==> src/rtl/swchrsp_pkt_fifo_ctrl.sv <==
// Packet-aware store-and-forward FIFO controller for the switch-response packet memory.
// Only whole committed packets are exposed to the registered valid/ready read port.
module swchrsp_pkt_fifo_ctrl #(
  parameter int DWIDTH = 32,
  parameter int AWIDTH = 8
) (
  input  logic              clk,
  input  logic              rst_n,
  input  logic              in_valid,
  output logic              in_ready,
  input  logic [DWIDTH-2:0] in_data,
  input  logic              in_sop,
  input  logic              in_eop,
  input  logic              in_abort,
  output logic              out_valid,
  input  logic              out_ready,
  output logic [DWIDTH-2:0] out_data,
  output logic              out_eop,
  output logic [AWIDTH:0]   pkt_cnt,
  output logic [15:0]       drop_cnt,
  output logic [AWIDTH-1:0] f0_waddr,
  output logic [DWIDTH-1:0] f0_wdata,
  output logic              f0_write,
  output logic [AWIDTH-1:0] f0_raddr,
  input  logic [DWIDTH-1:0] f0_rdata
);

  localparam logic [AWIDTH:0] DEPTH   = {1'b1, {AWIDTH{1'b0}}};
  localparam logic [AWIDTH:0] PTR_ONE = {{AWIDTH{1'b0}}, 1'b1};

  typedef enum logic [1:0] {
    ST_IDLE = 2'd0,
    ST_PKT  = 2'd1,
    ST_DROP = 2'd2
  } state_e;

  state_e            state_q, state_d;
  logic [AWIDTH:0]   wr_ptr_q, wr_ptr_d;
  logic [AWIDTH:0]   cm_ptr_q, cm_ptr_d;
  logic [AWIDTH:0]   rd_ptr_q, rd_ptr_d;
  logic              out_valid_q, out_valid_d;
  logic [DWIDTH-2:0] out_data_q, out_data_d;
  logic              out_eop_q, out_eop_d;
  logic [AWIDTH:0]   pkt_cnt_q, pkt_cnt_d;
  logic [15:0]       drop_cnt_q, drop_cnt_d;

  logic full_s;
  logic avail_s;
  logic accept_s;
  logic write_s;
  logic commit_s;
  logic drop_s;
  logic load_s;
  logic pop_s;
  logic pop_eop_s;

  function automatic logic [15:0] sat_inc16(input logic [15:0] v);
    logic [15:0] r;
    if (v == 16'hFFFF) begin
      r = v;
    end else begin
      r = v + 16'd1;
    end
    return r;
  endfunction

  assign full_s   = (wr_ptr_q - rd_ptr_q) == DEPTH;
  assign avail_s  = (cm_ptr_q != rd_ptr_q);
  assign in_ready = (state_q == ST_DROP) ? 1'b1 : !full_s;
  assign accept_s = in_valid & in_ready;

  assign f0_write = write_s;
  assign f0_waddr = wr_ptr_q[AWIDTH-1:0];
  assign f0_wdata = {in_eop, in_data};
  assign f0_raddr = rd_ptr_q[AWIDTH-1:0];

  assign out_valid = out_valid_q;
  assign out_data  = out_data_q;
  assign out_eop   = out_eop_q;
  assign pkt_cnt   = pkt_cnt_q;
  assign drop_cnt  = drop_cnt_q;

  // Write-side framing: decide write, commit, rewind and drop for this cycle.
  always_comb begin
    state_d  = state_q;
    wr_ptr_d = wr_ptr_q;
    cm_ptr_d = cm_ptr_q;
    write_s  = 1'b0;
    commit_s = 1'b0;
    drop_s   = 1'b0;
    case (state_q)
      ST_IDLE: begin
        if (accept_s) begin
          if (in_abort) begin
            wr_ptr_d = cm_ptr_q;
            drop_s   = 1'b1;
            state_d  = in_eop ? ST_IDLE : ST_DROP;
          end else if (in_sop) begin
            write_s  = 1'b1;
            wr_ptr_d = wr_ptr_q + PTR_ONE;
            if (in_eop) begin
              commit_s = 1'b1;
              cm_ptr_d = wr_ptr_q + PTR_ONE;
            end else begin
              state_d = ST_PKT;
            end
          end else begin
            drop_s = 1'b1;
          end
        end else begin
          state_d = ST_IDLE;
        end
      end
      ST_PKT: begin
        // An open packet that fills the memory with nothing committed can never drain.
        if (full_s && (cm_ptr_q == rd_ptr_q)) begin
          wr_ptr_d = cm_ptr_q;
          drop_s   = 1'b1;
          state_d  = ST_DROP;
        end else if (accept_s) begin
          if (in_abort) begin
            wr_ptr_d = cm_ptr_q;
            drop_s   = 1'b1;
            state_d  = in_eop ? ST_IDLE : ST_DROP;
          end else begin
            write_s  = 1'b1;
            wr_ptr_d = wr_ptr_q + PTR_ONE;
            if (in_eop) begin
              commit_s = 1'b1;
              cm_ptr_d = wr_ptr_q + PTR_ONE;
              state_d  = ST_IDLE;
            end else begin
              state_d = ST_PKT;
            end
          end
        end else begin
          state_d = ST_PKT;
        end
      end
      ST_DROP: begin
        if (accept_s && in_eop) begin
          state_d = ST_IDLE;
        end else begin
          state_d = ST_DROP;
        end
      end
      default: begin
        state_d  = ST_IDLE;
        wr_ptr_d = cm_ptr_q;
      end
    endcase
  end

  // Read side: refill the output register whenever it is empty or being consumed.
  always_comb begin
    pop_s       = out_valid_q & out_ready;
    pop_eop_s   = pop_s & out_eop_q;
    load_s      = avail_s & (!out_valid_q | out_ready);
    rd_ptr_d    = rd_ptr_q;
    out_valid_d = out_valid_q;
    out_data_d  = out_data_q;
    out_eop_d   = out_eop_q;
    if (load_s) begin
      rd_ptr_d    = rd_ptr_q + PTR_ONE;
      out_valid_d = 1'b1;
      out_data_d  = f0_rdata[DWIDTH-2:0];
      out_eop_d   = f0_rdata[DWIDTH-1];
    end else if (pop_s) begin
      out_valid_d = 1'b0;
    end else begin
      out_valid_d = out_valid_q;
    end
  end

  // Packet and drop accounting.
  always_comb begin
    pkt_cnt_d  = pkt_cnt_q;
    drop_cnt_d = drop_cnt_q;
    case ({commit_s, pop_eop_s})
      2'b10:   pkt_cnt_d = pkt_cnt_q + PTR_ONE;
      2'b01:   pkt_cnt_d = pkt_cnt_q - PTR_ONE;
      default: pkt_cnt_d = pkt_cnt_q;
    endcase
    if (drop_s) begin
      drop_cnt_d = sat_inc16(drop_cnt_q);
    end else begin
      drop_cnt_d = drop_cnt_q;
    end
  end

  // State, pointer and output registers.
  always_ff @(posedge clk or negedge rst_n) begin
    if (!rst_n) begin
      state_q     <= ST_IDLE;
      wr_ptr_q    <= {(AWIDTH+1){1'b0}};
      cm_ptr_q    <= {(AWIDTH+1){1'b0}};
      rd_ptr_q    <= {(AWIDTH+1){1'b0}};
      out_valid_q <= 1'b0;
      out_data_q  <= {(DWIDTH-1){1'b0}};
      out_eop_q   <= 1'b0;
      pkt_cnt_q   <= {(AWIDTH+1){1'b0}};
      drop_cnt_q  <= 16'h0000;
    end else begin
      state_q     <= state_d;
      wr_ptr_q    <= wr_ptr_d;
      cm_ptr_q    <= cm_ptr_d;
      rd_ptr_q    <= rd_ptr_d;
      out_valid_q <= out_valid_d;
      out_data_q  <= out_data_d;
      out_eop_q   <= out_eop_d;
      pkt_cnt_q   <= pkt_cnt_d;
      drop_cnt_q  <= drop_cnt_d;
    end
  end

endmodule

==> config.mk <==
export PLATFORM = asap7
export DESIGN_NAME = swchrsp_pkt_fifo_ctrl
export DESIGN_NICKNAME = d
export VERILOG_FILES = /design/src/rtl/swchrsp_pkt_fifo_ctrl.sv
export SDC_FILE = /design/constraint.sdc
export NUM_CORES = 1
export LEC_CHECK = 0
export ABC_CLOCK_PERIOD_IN_PS = 685
export BUFFER_PORTS_ARGS = -buffer_cell BUFx2_ASAP7_75t_R
export CAP_MARGIN = 10
export CORE_MARGIN = 2.5
export CORE_UTILIZATION = 54
export CORNER = BC
export DETAILED_ROUTE_END_ITERATION = 8
export PLACE_DENSITY = 0.83
export SLEW_MARGIN = 5
export SYNTH_ARGS = -nofsm -noshare
export SYNTH_HDL_FRONTEND = slang
export SYNTH_SLANG_ARGS = --single-unit
==> constraint.sdc <==
# times in ps, capacitances in fF
create_clock -name clk -period 685 [get_ports clk]
set_input_delay 34.25 -clock clk [delete_from_list [all_inputs] [get_ports clk]]
set_output_delay 34.25 -clock clk [all_outputs]
set_load 2 [all_outputs]
==> results by group, run 1 <==
Clocking
  • Num CTS Buffers: 9
  • H-tree Lvls: 3
  • Root Driver: BUFx4
  • CTS Sinks: 87
  • Clock transition at path regs: 22 ps
  • Skew-Pair Late Insertion Delay: 50 ps
  • CTS tree: done
  • CTS max path bufs: 2

STA
  • RSZ-0062 raised after global routing: false
  • Final TNS setup: 0 ps
  • Final setup viols: 0
  • Final hold vios: 0
  • Slew margin rel.: 30.8%
  • Setup ws final: 126 ps
  • FMAX: 1.79 GHz
  • Final Skew: 3.48 ps
  • Tightest Pin Transition: 222 ps
  • Max Transition Viols Final: 0
  • Final Cycle Share: 81.6%
  • Min cycle time layout: 559 ps

Run status
  • Status: finished clean

Placement
  • Placed insts: 794
  • Dpl hpwl: 1.38 mm
  • Port bufs: 115
  • Post-Place Setup Slack: 136 ps
  • Placer congestion estimate: 0.569

Logic synthesis
  • Share of the synthesized area in the top cell type: 42.3%
  • Ys flop type: DFFASRHQNx1
  • Post-synthesis adder-cell area fraction: 1.12%
  • XOR/XNOR Fraction of Synth Area: 10.2%
  • Cells after Synth: 574
  • Flops & latches, synth: 87
  • Synth top area cells: DFFASRHQNx1 (42%), AO21x1 (6.8%), XNOR2x2 (6.4%)
  • Netlist Area Pre-Place: 78.0 um2
  • Post-synthesis cell type count: 45
  • Compound-Gate Fraction of Synth Area: 14.8%
  • Yosys warnings: 1
  • Simple-gate portion of the synthesized area: 19.0%
  • Post-synth ARST share: 100%
  • Largest family of logic cells by synthesized area: simple AND/OR/NAND/NOR gates
  • Post-Syn Area per Cell: 0.136 um2
  • Seq/Total Area, Yosys: 42.3%
  • Cell accounting for the most synthesized area: DFFASRHQNx1

Final layout
  • Layout Cells excl Fill: 843
  • Multi-input gate area: 35.2 um2
  • Share of cells above drive strength 1: 35.0%
  • Total Nets Final: 825
  • Layout area overhead: 17.7%
  • ANT cells: 0
  • Seq. cell area: 33.0 um2
  • # fillers: 675

Routing
  • Router iterations before antenna repair: 4
  • Routed Antenna Nets: 0
  • Post-Route WL: 1.79 mm
  • Drt drc: 0
  • Iteration-0 DRC Markers: 195
  • Avg WL per Cell: 2.12 um
  • Vias per std cell: 6.66
  • Via count: 5611

Critical path
  • WP data required: 722 ps
  • Worst Path Max Fanout: 18
  • Crit path DAT: 596 ps
  • Crit start category: register
  • CP Class: reg2reg
  • Critical path capture point type: register

Die
  • I/O pins: 178
  • Die Span Y: 17.0 um
  • Die Wd: 17.0 um
  • Die ar.: 290 um2
  • Total core area: 139 um2
  • Starting Density: 56.3%
  • Rows: 43

Power
  • Power Dens Cells: 9030 mW/mm2
  • Pwr Total: 0.829 mW
  • Leakage: 46.7 nW
  • Peak supply drop: 2.75 mV

Worst hold path
  • Hold crit path type: in2async

Global routing
  • Largest net degree at the start of global routing: 67
  • Vias in the first global route: 5246
  • GRT Total Usage: 7.26%
  • Global-route wire length before repair: 2.67 mm
  • Total grt overflow: 0

Flow run
  • Max Cap Viol: 0
==> layout by cell type, fill, tap and decap left out, types with 6 or more instances in the layout <==
| master | n |
|---|---|
| BUFx2 | 148 |
| INVx1 | 87 |
| DFFASRHQNx1 | 87 |
| TIEHIx1 | 87 |
| AO21x1 | 61 |
| NOR2x1 | 44 |
| XNOR2x2 | 31 |
| NAND2x1 | 24 |
| OR3x1 | 24 |
| AND2x2 | 15 |
| AND3x1 | 14 |
| OA21x2 | 14 |
| XOR2x2 | 11 |
| AOI21x1 | 10 |
| OAI21x1 | 10 |
| BUFx4 | 9 |
| OR4x1 | 8 |
| OR2x2 | 8 |
| INVx2 | 6 |
| AND4x1 | 6 |
| OR5x1 | 6 |
==> critical path, stage by stage (launching register included) <==
cell         delay (ps)
DFFASRHQNx1          69
OA211x2              41
OR3x2                29
NAND2x1              13
AOI22x1              13
FAx1                 33
OR3x1                26
OR4x1                38
OR5x2                48
NAND3x2              21
OR4x1                15
BUFx3                26
AND2x4               23
FAx1                 29
INVx1                18
FAx1                 29
OR5x1                40
OAI21x1               8
XNOR2x2              22
==> logic make-up (layout without fill, tap and decap cells) <==
logic type | Yosys count | after routing
AO/OA/AOI/OAI | 112 | 112
other | 1 | 87
AND/OR/NAND/NOR | 158 | 158
buffers and inverters | 162 | 259
flip-flops | 87 | 87
adder cells (fa/ha/maj) | 5 | 5
XOR/XNOR | 49 | 49
==> final cells by class <==
| cell class | count | share of cell area [%] |
|---|---|---|
| Clock inverter | 6 | 1.10 |
| Sequential cell | 87 | 35.9 |
| Tap cell | 86 | 2.73 |
| Inverter | 93 | 4.53 |
| Tie cell | 87 | 4.15 |
| Clock buffer | 10 | 1.26 |
| Timing Repair Buffer | 150 | 11.9 |
| Multi-Input combinational cell | 324 | 38.4 |
==> repair_timing <==
action                    4_1_cts  5_1_grt
setup buffers                   0        0
hold endpoints to repair       57        0
resized for setup               0        0
hold buffers                   33        0
==> synth_stat cells, drive strengths merged, types with 3 or more instances <==
library cell	number
INV	93
DFFASRHQN	87
BUF	69
AO21	62
NOR2	44
XNOR2	35
OR3	25
NAND2	24
AND2	16
AND3	14
OA21	14
XOR2	14
AOI21	10
OAI21	10
OR4	9
OR2	8
OR5	7
AND4	6
AND5	3
AO32	3
AOI22	3
FA	3
==> flip-flops by register name (all words and copies together) (netlist names) <==
name,cells
out_eop,1
rd_ptr_q,9
state_q,2
cm_ptr_q,9
out_valid,1
wr_ptr_q,9
drop_cnt,16
out_data,31
pkt_cnt,9
==> metal layers <==
layer / share of wire (%) / global-route usage (%) / wire length, um
M2: 30 / 13.3 / 538
M3: 49 / 15.1 / 871
M4: 13 / 3.65 / 233
M5: 8.2 / 3.32 / 147
M6: 0.056 / 0.0847 / 1
M7: 0 / 0 / 0
==> report_power, final <==
part	total (mW)	internal, mW	leakage, nW	switching (mW)
Clock	0.124	0.0483	1.38	0.0759
Sequential	0.308	0.235	10.1	0.0734
Combinational	0.396	0.205	35.2	0.191
Total	0.829	0.489	46.7	0.340
==> per-stage QoR <==
| step | cell area (um2) | utilization (%) | hold WS, ps |
|---|---|---|---|
| 4_1_cts | 91.8 | 66.2 | 1.39 |
| 3_5_place_dp | 87.2 | 62.9 | 39.6 |
| 5_1_grt | 91.8 | 66.2 | 1.84 |
| 6_report | 91.8 | 66.2 | 2.05 |
| 3_3_place_gp | 87.2 | 62.9 | 39.4 |
| 2_1_floorplan | 81.7 | - | 17.3 |
==> worst paths after layout <==
path | startpoint | to | slack (ps) | cells past startpoint
max | wr_ptr_q[0] | pkt_cnt[7] | 126 | 18
min | rst_n | pkt_cnt[1] | 2 | 2
max reg2reg | wr_ptr_q[0] | pkt_cnt[7] | 126 | 18
min reg2reg | pkt_cnt[8] | pkt_cnt[8] | 40 | 1
max in group asynchronous | rst_n | wr_ptr_q[1] | 569 | 3
min in group clk | f0_rdata[14] | out_data[14] | 3 | 4
(Power assumes the default switching activity.)
==> run 2, diff against run 1 <==
--- a/config.mk
+++ b/config.mk
@@ -5,14 +5,14 @@
 export SDC_FILE = /design/constraint.sdc
 export NUM_CORES = 1
 export LEC_CHECK = 0
-export ABC_CLOCK_PERIOD_IN_PS = 685
+export ABC_CLOCK_PERIOD_IN_PS = 510
 export BUFFER_PORTS_ARGS = -buffer_cell BUFx2_ASAP7_75t_R
 export CAP_MARGIN = 10
 export CORE_MARGIN = 2.5
-export CORE_UTILIZATION = 54
+export CORE_UTILIZATION = 48
 export CORNER = BC
 export DETAILED_ROUTE_END_ITERATION = 8
-export PLACE_DENSITY = 0.83
+export PLACE_DENSITY = 0.78
 export SLEW_MARGIN = 5
 export SYNTH_ARGS = -nofsm -noshare
 export SYNTH_HDL_FRONTEND = slang
==> constraint.sdc (replaced) <==
# times in ps, capacitances in fF
create_clock -name clk -period 510 [get_ports clk]
set_input_delay 25.5 -clock clk [delete_from_list [all_inputs] [get_ports clk]]
set_output_delay 25.5 -clock clk [all_outputs]
set_load 2 [all_outputs]
==> results by group, run 2 (synthesized netlist as in run 1, its figures left out) <==
Run status
  • Status: complete, but fails checks
  • Failing checks: hold timing

Routing
  • Via count: 5848
  • Post-Route WL: 1.82 mm
  • Routed Antenna Nets: 0
  • M3 wire length: 926 um
  • Drt drc: 0
  • M4 WL: 220 um
  • Iteration-0 DRC Markers: 120
  • M2 wire length: 562 um
  • Vias per std cell: 6.54
  • Router iterations before antenna repair: 3
  • Avg WL per Cell: 2.04 um

Critical path
  • R2R Path End: pkt_cnt[5]
  • CP Class: reg2reg
  • Buf/Inv on CP: 1
  • WP data required: 546 ps
  • Crit start category: register
  • Worst R2R Path Depth: 20
  • Reg-to-Reg Start: rd_ptr_q[3]
  • Crit path DAT: 532 ps
  • Largest delay share family, worst path: simple AND/OR/NAND/NOR gates
  • Slowest Stage Delay on Critical Path: 53 ps
  • Critical path capture point type: register
  • Worst R2R Setup Slack: 14 ps
  • Worst Path Max Fanout: 6
  • Slowest-stage cell, CP: DFFASRHQNx1
  • Critical Path, Cell by Cell: XNOR2x2 > NAND2x1 > OR3x2 > NAND2x1 > AOI22x1 > FAx1 > OR3x1 > OR4x1 > OR3x1 > AO21x2 > NAND3x2 > OR4x1 > AND2x4 > FAx1 > INVx1 > FAx1 > AND4x1 > NAND2x1 > AND2x2 > XNOR2x2

Clocking
  • CTS Sinks: 87
  • H-tree Lvls: 3
  • CTS tree: done
  • Skew-Pair Late Insertion Delay: 49 ps
  • CTS max path bufs: 2
  • Clock transition at path regs: 21 ps
  • Root Driver: BUFx4
  • Num CTS Buffers: 9

Final layout
  • Finished Core Util: 60.3%
  • Layout Cells excl Fill: 894
  • Most common cell after layout, fill and taps aside: BUFx2
  • Fin area: 95.0 um2
  • Total Nets Final: 870
  • ANT cells: 0
  • Layout area overhead: 21.9%
  • Most frequent cells in the layout: BUFx2 (181), INVx1 (87), DFFASRHQNx1 (87), TIEHIx1 (87), AO21x1 (60)
  • Max reg flops: 31
  • Share of cells above drive strength 1: 38.9%

STA
  • FMAX: 2.02 GHz
  • Setup ws final: 13.8 ps
  • Min cycle time layout: 496 ps
  • Slew margin rel.: 19.8%
  • Final setup viols: 0
  • Final Skew: 3.42 ps
  • Final Cycle Share: 97.3%
  • Final TNS setup: 0 ps
  • Max Transition Viols Final: 0
  • Hold_ws: -4.08 ps
  • Final hold vios: 3
  • Tightest Pin Transition: 257 ps

Placement
  • Post-Place Setup Slack: 11.3 ps
  • Dpl hpwl: 1.35 mm
  • Port bufs: 115
  • Placed Area: 88.0 um2
  • Placer congestion estimate: 0.573
  • Placed insts: 807

Die
  • Die ar.: 315 um2
  • Starting Density: 49.5%
  • Die Span Y: 17.7 um
  • Die Wd: 17.7 um
  • Rows: 46
  • I/O pins: 178
  • Total core area: 158 um2

Global routing
  • GRT Total Usage: 6.86%
  • Global-route wire length before repair: 2.78 mm
  • Vias in the first global route: 5298
  • Total grt overflow: 0
  • Largest net degree at the start of global routing: 66

Power
  • Pwr Total: 1.14 mW
  • Peak supply drop: 2.91 mV
  • Leakage: 49.1 nW
  • Power Dens Cells: 12000 mW/mm2

Worst hold path
  • Hold crit path type: in2async

Flow run
  • Max Cap Viol: 0
[run 2: cell count changes in the layout (fill, tap and decap cells not counted)]
cell and change:
BUFx2 +33, AND4x1 -1, CKINVDCx5p33 -2, BUFx8 +2
INVx5 +1, BUFx3 +12, AND4x2 +1, AO21x2 +1
BUFx12 -1, AO21x1 -1
[run 2: where the power goes]
part	total, mW	internal (mW)	switching (mW)
logic	0.578	0.299	0.280
clock network	0.163	0.0669	0.0960
registers	0.397	0.316	0.0809
[run 2: final cells by class]
type / instances / area (um2)
clock buffers: 11 / 1.27
inverters: 93 / 4.16
repair buffers: 195 / 14.4
tie cells: 87 / 3.81
clock inverters: 5 / 0.467
well taps: 92 / 2.68
fillers: 772 / 62.6
flip-flops and latches: 87 / 33.0
multi-input cells: 324 / 35.2
[run 2: worst reg2reg max path: stages (launching register included)]
cell,delay (ps)
DFFASRHQNx1,53
XNOR2x2,25
NAND2x1,9
OR3x2,28
NAND2x1,12
AOI22x1,13
FAx1,33
OR3x1,26
OR4x1,34
OR3x1,24
AO21x2,24
NAND3x2,14
OR4x1,17
AND2x4,18
FAx1,27
INVx1,21
FAx1,31
AND4x1,23
NAND2x1,11
AND2x2,17
XNOR2x2,20
[run 2: metal layers]
metal	vias up	share of wire, %	GRT usage, %
M1	2137	-	-
M2	3100	31	12.8
M3	453	51	14.6
M4	150	12	2.79
M5	8	6.0	3.12
M6	0	0	0.0767
M7	-	0	0
[run 2: what timing repair did]
| action | 4_1_cts | 5_1_grt |
|---|---|---|
| gates resized for setup | 0 | 2 |
| setup buffers | 0 | 5 |
| endpoints found under the setup margin | 0 | 2 |
| endpoints found under the hold margin | 34 | 0 |
| hold buffers | 66 | 0 |
[run 2: worst max-delay path by stage]
stage                           start    endpoint  slack, ps  cells after the start
after global routing      wr_ptr_q[2]  pkt_cnt[5]       -0.2                     20
after floorplan           rd_ptr_q[0]  pkt_cnt[7]         10                     19
after detailed placement  rd_ptr_q[3]  pkt_cnt[5]         11                     19
after global placement    rd_ptr_q[3]  pkt_cnt[5]         21                     19
final                     rd_ptr_q[3]  pkt_cnt[5]         14                     20
after CTS                 rd_ptr_q[3]  pkt_cnt[5]          6                     19
==> run 3, diff against run 2 <==
--- a/config.mk
+++ b/config.mk
@@ -5,14 +5,16 @@
 export SDC_FILE = /design/constraint.sdc
 export NUM_CORES = 1
 export LEC_CHECK = 0
+export ABC_AREA = 1
 export ABC_CLOCK_PERIOD_IN_PS = 510
 export BUFFER_PORTS_ARGS = -buffer_cell BUFx2_ASAP7_75t_R
 export CAP_MARGIN = 10
 export CORE_MARGIN = 2.5
-export CORE_UTILIZATION = 48
+export CORE_UTILIZATION = 49
 export CORNER = BC
 export DETAILED_ROUTE_END_ITERATION = 8
-export PLACE_DENSITY = 0.78
+export PLACE_DENSITY = 0.79
+export SKIP_LAST_GASP = 1
 export SLEW_MARGIN = 5
 export SYNTH_ARGS = -nofsm -noshare
 export SYNTH_HDL_FRONTEND = slang
==> results by group, run 3 <==
Critical path
  • Crit start category: register
  • Slowest-stage cell, CP: DFFASRHQNx1
  • Worst R2R Setup Slack: 36 ps
  • CP Class: reg2reg
  • WP data required: 547 ps
  • Critical path capture point type: register
  • Worst Path Max Fanout: 7
  • Crit path DAT: 511 ps
  • Critical Path, Cell by Cell: XNOR2x1 > NAND2x2 > NOR3x1 > NOR2x1 > FAx1 > OR4x1 > OR4x1 > AOI21x1 > AOI21x1 > NAND2x2 > OAI21x1 > INVx2 > FAx1 > INVx1 > AND3x1 > INVx1 > AOI21x1 > NAND2x1 > OAI21x1 > XNOR2x2 > AO21x2
  • Worst path most repeated cell: AOI21x1
  • Reg-to-Reg Start: rd_ptr_q[5]
  • Slowest Stage Delay on Critical Path: 67 ps
  • Worst R2R Path Depth: 21
  • R2R Path End: pkt_cnt[6]

Final layout
  • Most frequent cells in the layout: BUFx2 (183), INVx1 (95), DFFASRHQNx1 (87), TIEHIx1 (87), NOR2x1 (77)
  • Share of cells above drive strength 1: 37.2%
  • Max reg flops: 31
  • ANT cells: 0
  • Most common cell after layout, fill and taps aside: BUFx2
  • Layout Cells excl Fill: 903
  • Finished Core Util: 61.2%
  • Total Nets Final: 879
  • Layout area overhead: 22.0%

STA
  • Final TNS setup: 0 ps
  • Hold_ws: -0.548 ps
  • RSZ-0062 raised after global routing: false
  • Final hold vios: 2
  • Max Transition Viols Final: 0
  • Final Skew: 3.55 ps
  • Min cycle time layout: 474 ps
  • Tightest Pin Transition: 186 ps
  • Slew margin rel.: 41.8%
  • Final setup viols: 0
  • Final Cycle Share: 92.9%
  • FMAX: 2.11 GHz

Logic synthesis
  • Flops & latches, synth: 87
  • Share of the synthesized area in the top cell type: 42.1%
  • Post-Syn Area per Cell: 0.133 um2
  • Cell accounting for the most synthesized area: DFFASRHQNx1
  • Commonest cells post-synth: INVx1 (95), DFFASRHQNx1 (87), NOR2x1 (77)
  • Seq/Total Area, Yosys: 42.1%
  • Post-synth ARST share: 100%
  • Cells after Synth: 588
  • Netlist Area Pre-Place: 78.4 um2
  • Yosys warnings: 1
  • Count leader, synth: INVx1
  • Synth top area cells: DFFASRHQNx1 (42%), NOR2x1 (8.6%), XOR2x2 (8.0%)
  • Post-synthesis cell type count: 37
  • Ys flop type: DFFASRHQNx1

Routing
  • M3 wire length: 875 um
  • Post-Route WL: 1.76 mm
  • Via count: 5562
  • Vias per std cell: 6.16
  • Max layer used: M6
  • Router iterations before antenna repair: 4
  • M2 wire length: 544 um
  • Iteration-0 DRC Markers: 118
  • Avg WL per Cell: 1.95 um
  • Drt drc: 0
  • M4 WL: 238 um
  • Routed Antenna Nets: 0

Power
  • Peak supply drop: 3.16 mV
  • Power Dens Cells: 13400 mW/mm2
  • Leakage: 47.6 nW

Global routing
  • Global-route wire length before repair: 2.74 mm
  • Total grt overflow: 0
  • Largest net degree at the start of global routing: 66
  • GRT Total Usage: 6.91%
  • Vias in the first global route: 5419

Placement
  • Port bufs: 115
  • Dpl hpwl: 1.32 mm
  • Placed insts: 819
  • Placer congestion estimate: 0.562

Clocking
  • Root Driver: BUFx4
  • H-tree Lvls: 3
  • CTS tree: done
  • Num CTS Buffers: 9
  • CTS Sinks: 87
  • Clock transition at path regs: 23 ps
  • Post-CTS Resized: 0
  • Skew-Pair Late Insertion Delay: 49 ps
  • CTS max path bufs: 2

Die
  • Total core area: 156 um2
  • Die Span Y: 17.6 um
  • Starting Density: 50.2%
  • Rows: 46
  • Die Wd: 17.6 um
  • I/O pins: 178
  • Die ar.: 311 um2

Run status
  • Failing checks: hold timing
  • Status: complete, but fails checks

Worst hold path
  • Hold crit path type: in2async

Flow run
  • Max Cap Viol: 0
[run 3: worst max-delay path by stage]
stage                     start         end
floorplan           wr_ptr_q[5]  pkt_cnt[6]
global placement    rd_ptr_q[5]  pkt_cnt[6]
detailed placement  rd_ptr_q[5]  pkt_cnt[6]
CTS                 rd_ptr_q[5]  pkt_cnt[6]
global route        rd_ptr_q[5]  pkt_cnt[8]
finish              rd_ptr_q[5]  pkt_cnt[6]
[run 3: layout make-up]
| cell class | instances | area, um2 |
|---|---|---|
| tap | 92 | 2.68 |
| timing repair buffer | 187 | 13.7 |
| inverter | 108 | 4.97 |
| multi-input combinational | 326 | 35.3 |
| sequential | 87 | 33.0 |
| fill | 740 | 60.7 |
| clock inverter | 6 | 1.02 |
| tie | 87 | 3.81 |
| clock buffer | 10 | 1.15 |
[run 3: metrics by stage]
step / instance area [um2] / setup WS [ps] / hold WS, ps / power [mW]
floorplan: 82.2 / 42.7 / 8.60 / 1.03
global placement: 88.5 / 49.4 / 36.1 / 1.10
detailed placement: 88.5 / 38.9 / 36.1 / 1.11
CTS: 95.6 / 36.5 / 3.64 / 1.29
global route: 95.6 / 18.7 / 1.06 / 1.33
finish: 95.6 / 36.2 / -0.548 / 1.28
[run 3: critical path: cells and delay by family, from the launching register on]
kind | cells | cell delay (ps)
simple gates | 8 | 151
compound gates | 6 | 98
fa+ha+maj | 2 | 49
buf+inv | 3 | 40
xor+xnor | 2 | 51
flops | 1 | 67
[run 3: power by group]
part	leakage [nW]	internal [mW]	total, mW	switching [mW]
sequential	10.0	0.325	0.422	0.0963
clock	1.39	0.0653	0.166	0.101
combinational	36.2	0.355	0.694	0.339
[run 3: kinds of logic (layout without fill, tap and decap cells)]
kind of cell / Yosys count / in the layout / synth area share (%)
xor gates and xnor gates: 57 / 57 / 11.7
DFF: 87 / 87 / 42.1
other: 1 / 87 / 0.0558
buffers and inverters: 174 / 311 / 12.8
and+or+nand+nor: 146 / 146 / 17.1
AOI/OAI and AO/OA: 120 / 120 / 15.5
adders and majority gates: 3 / 3 / 0.781
[run 3: per-layer routing]
metal,track usage [%],vias up
M3,14.5,376
M5,2.69,20
M7,0,-
M1,-,2094
M4,3.70,119
M6,0.200,0
M2,12.7,2953
[run 3: repair_timing]
item | 4_1_cts | 5_1_grt
hold buffers | 68 | 0
setup buffers | 0 | 0
hold endpoints to repair | 62 | 0
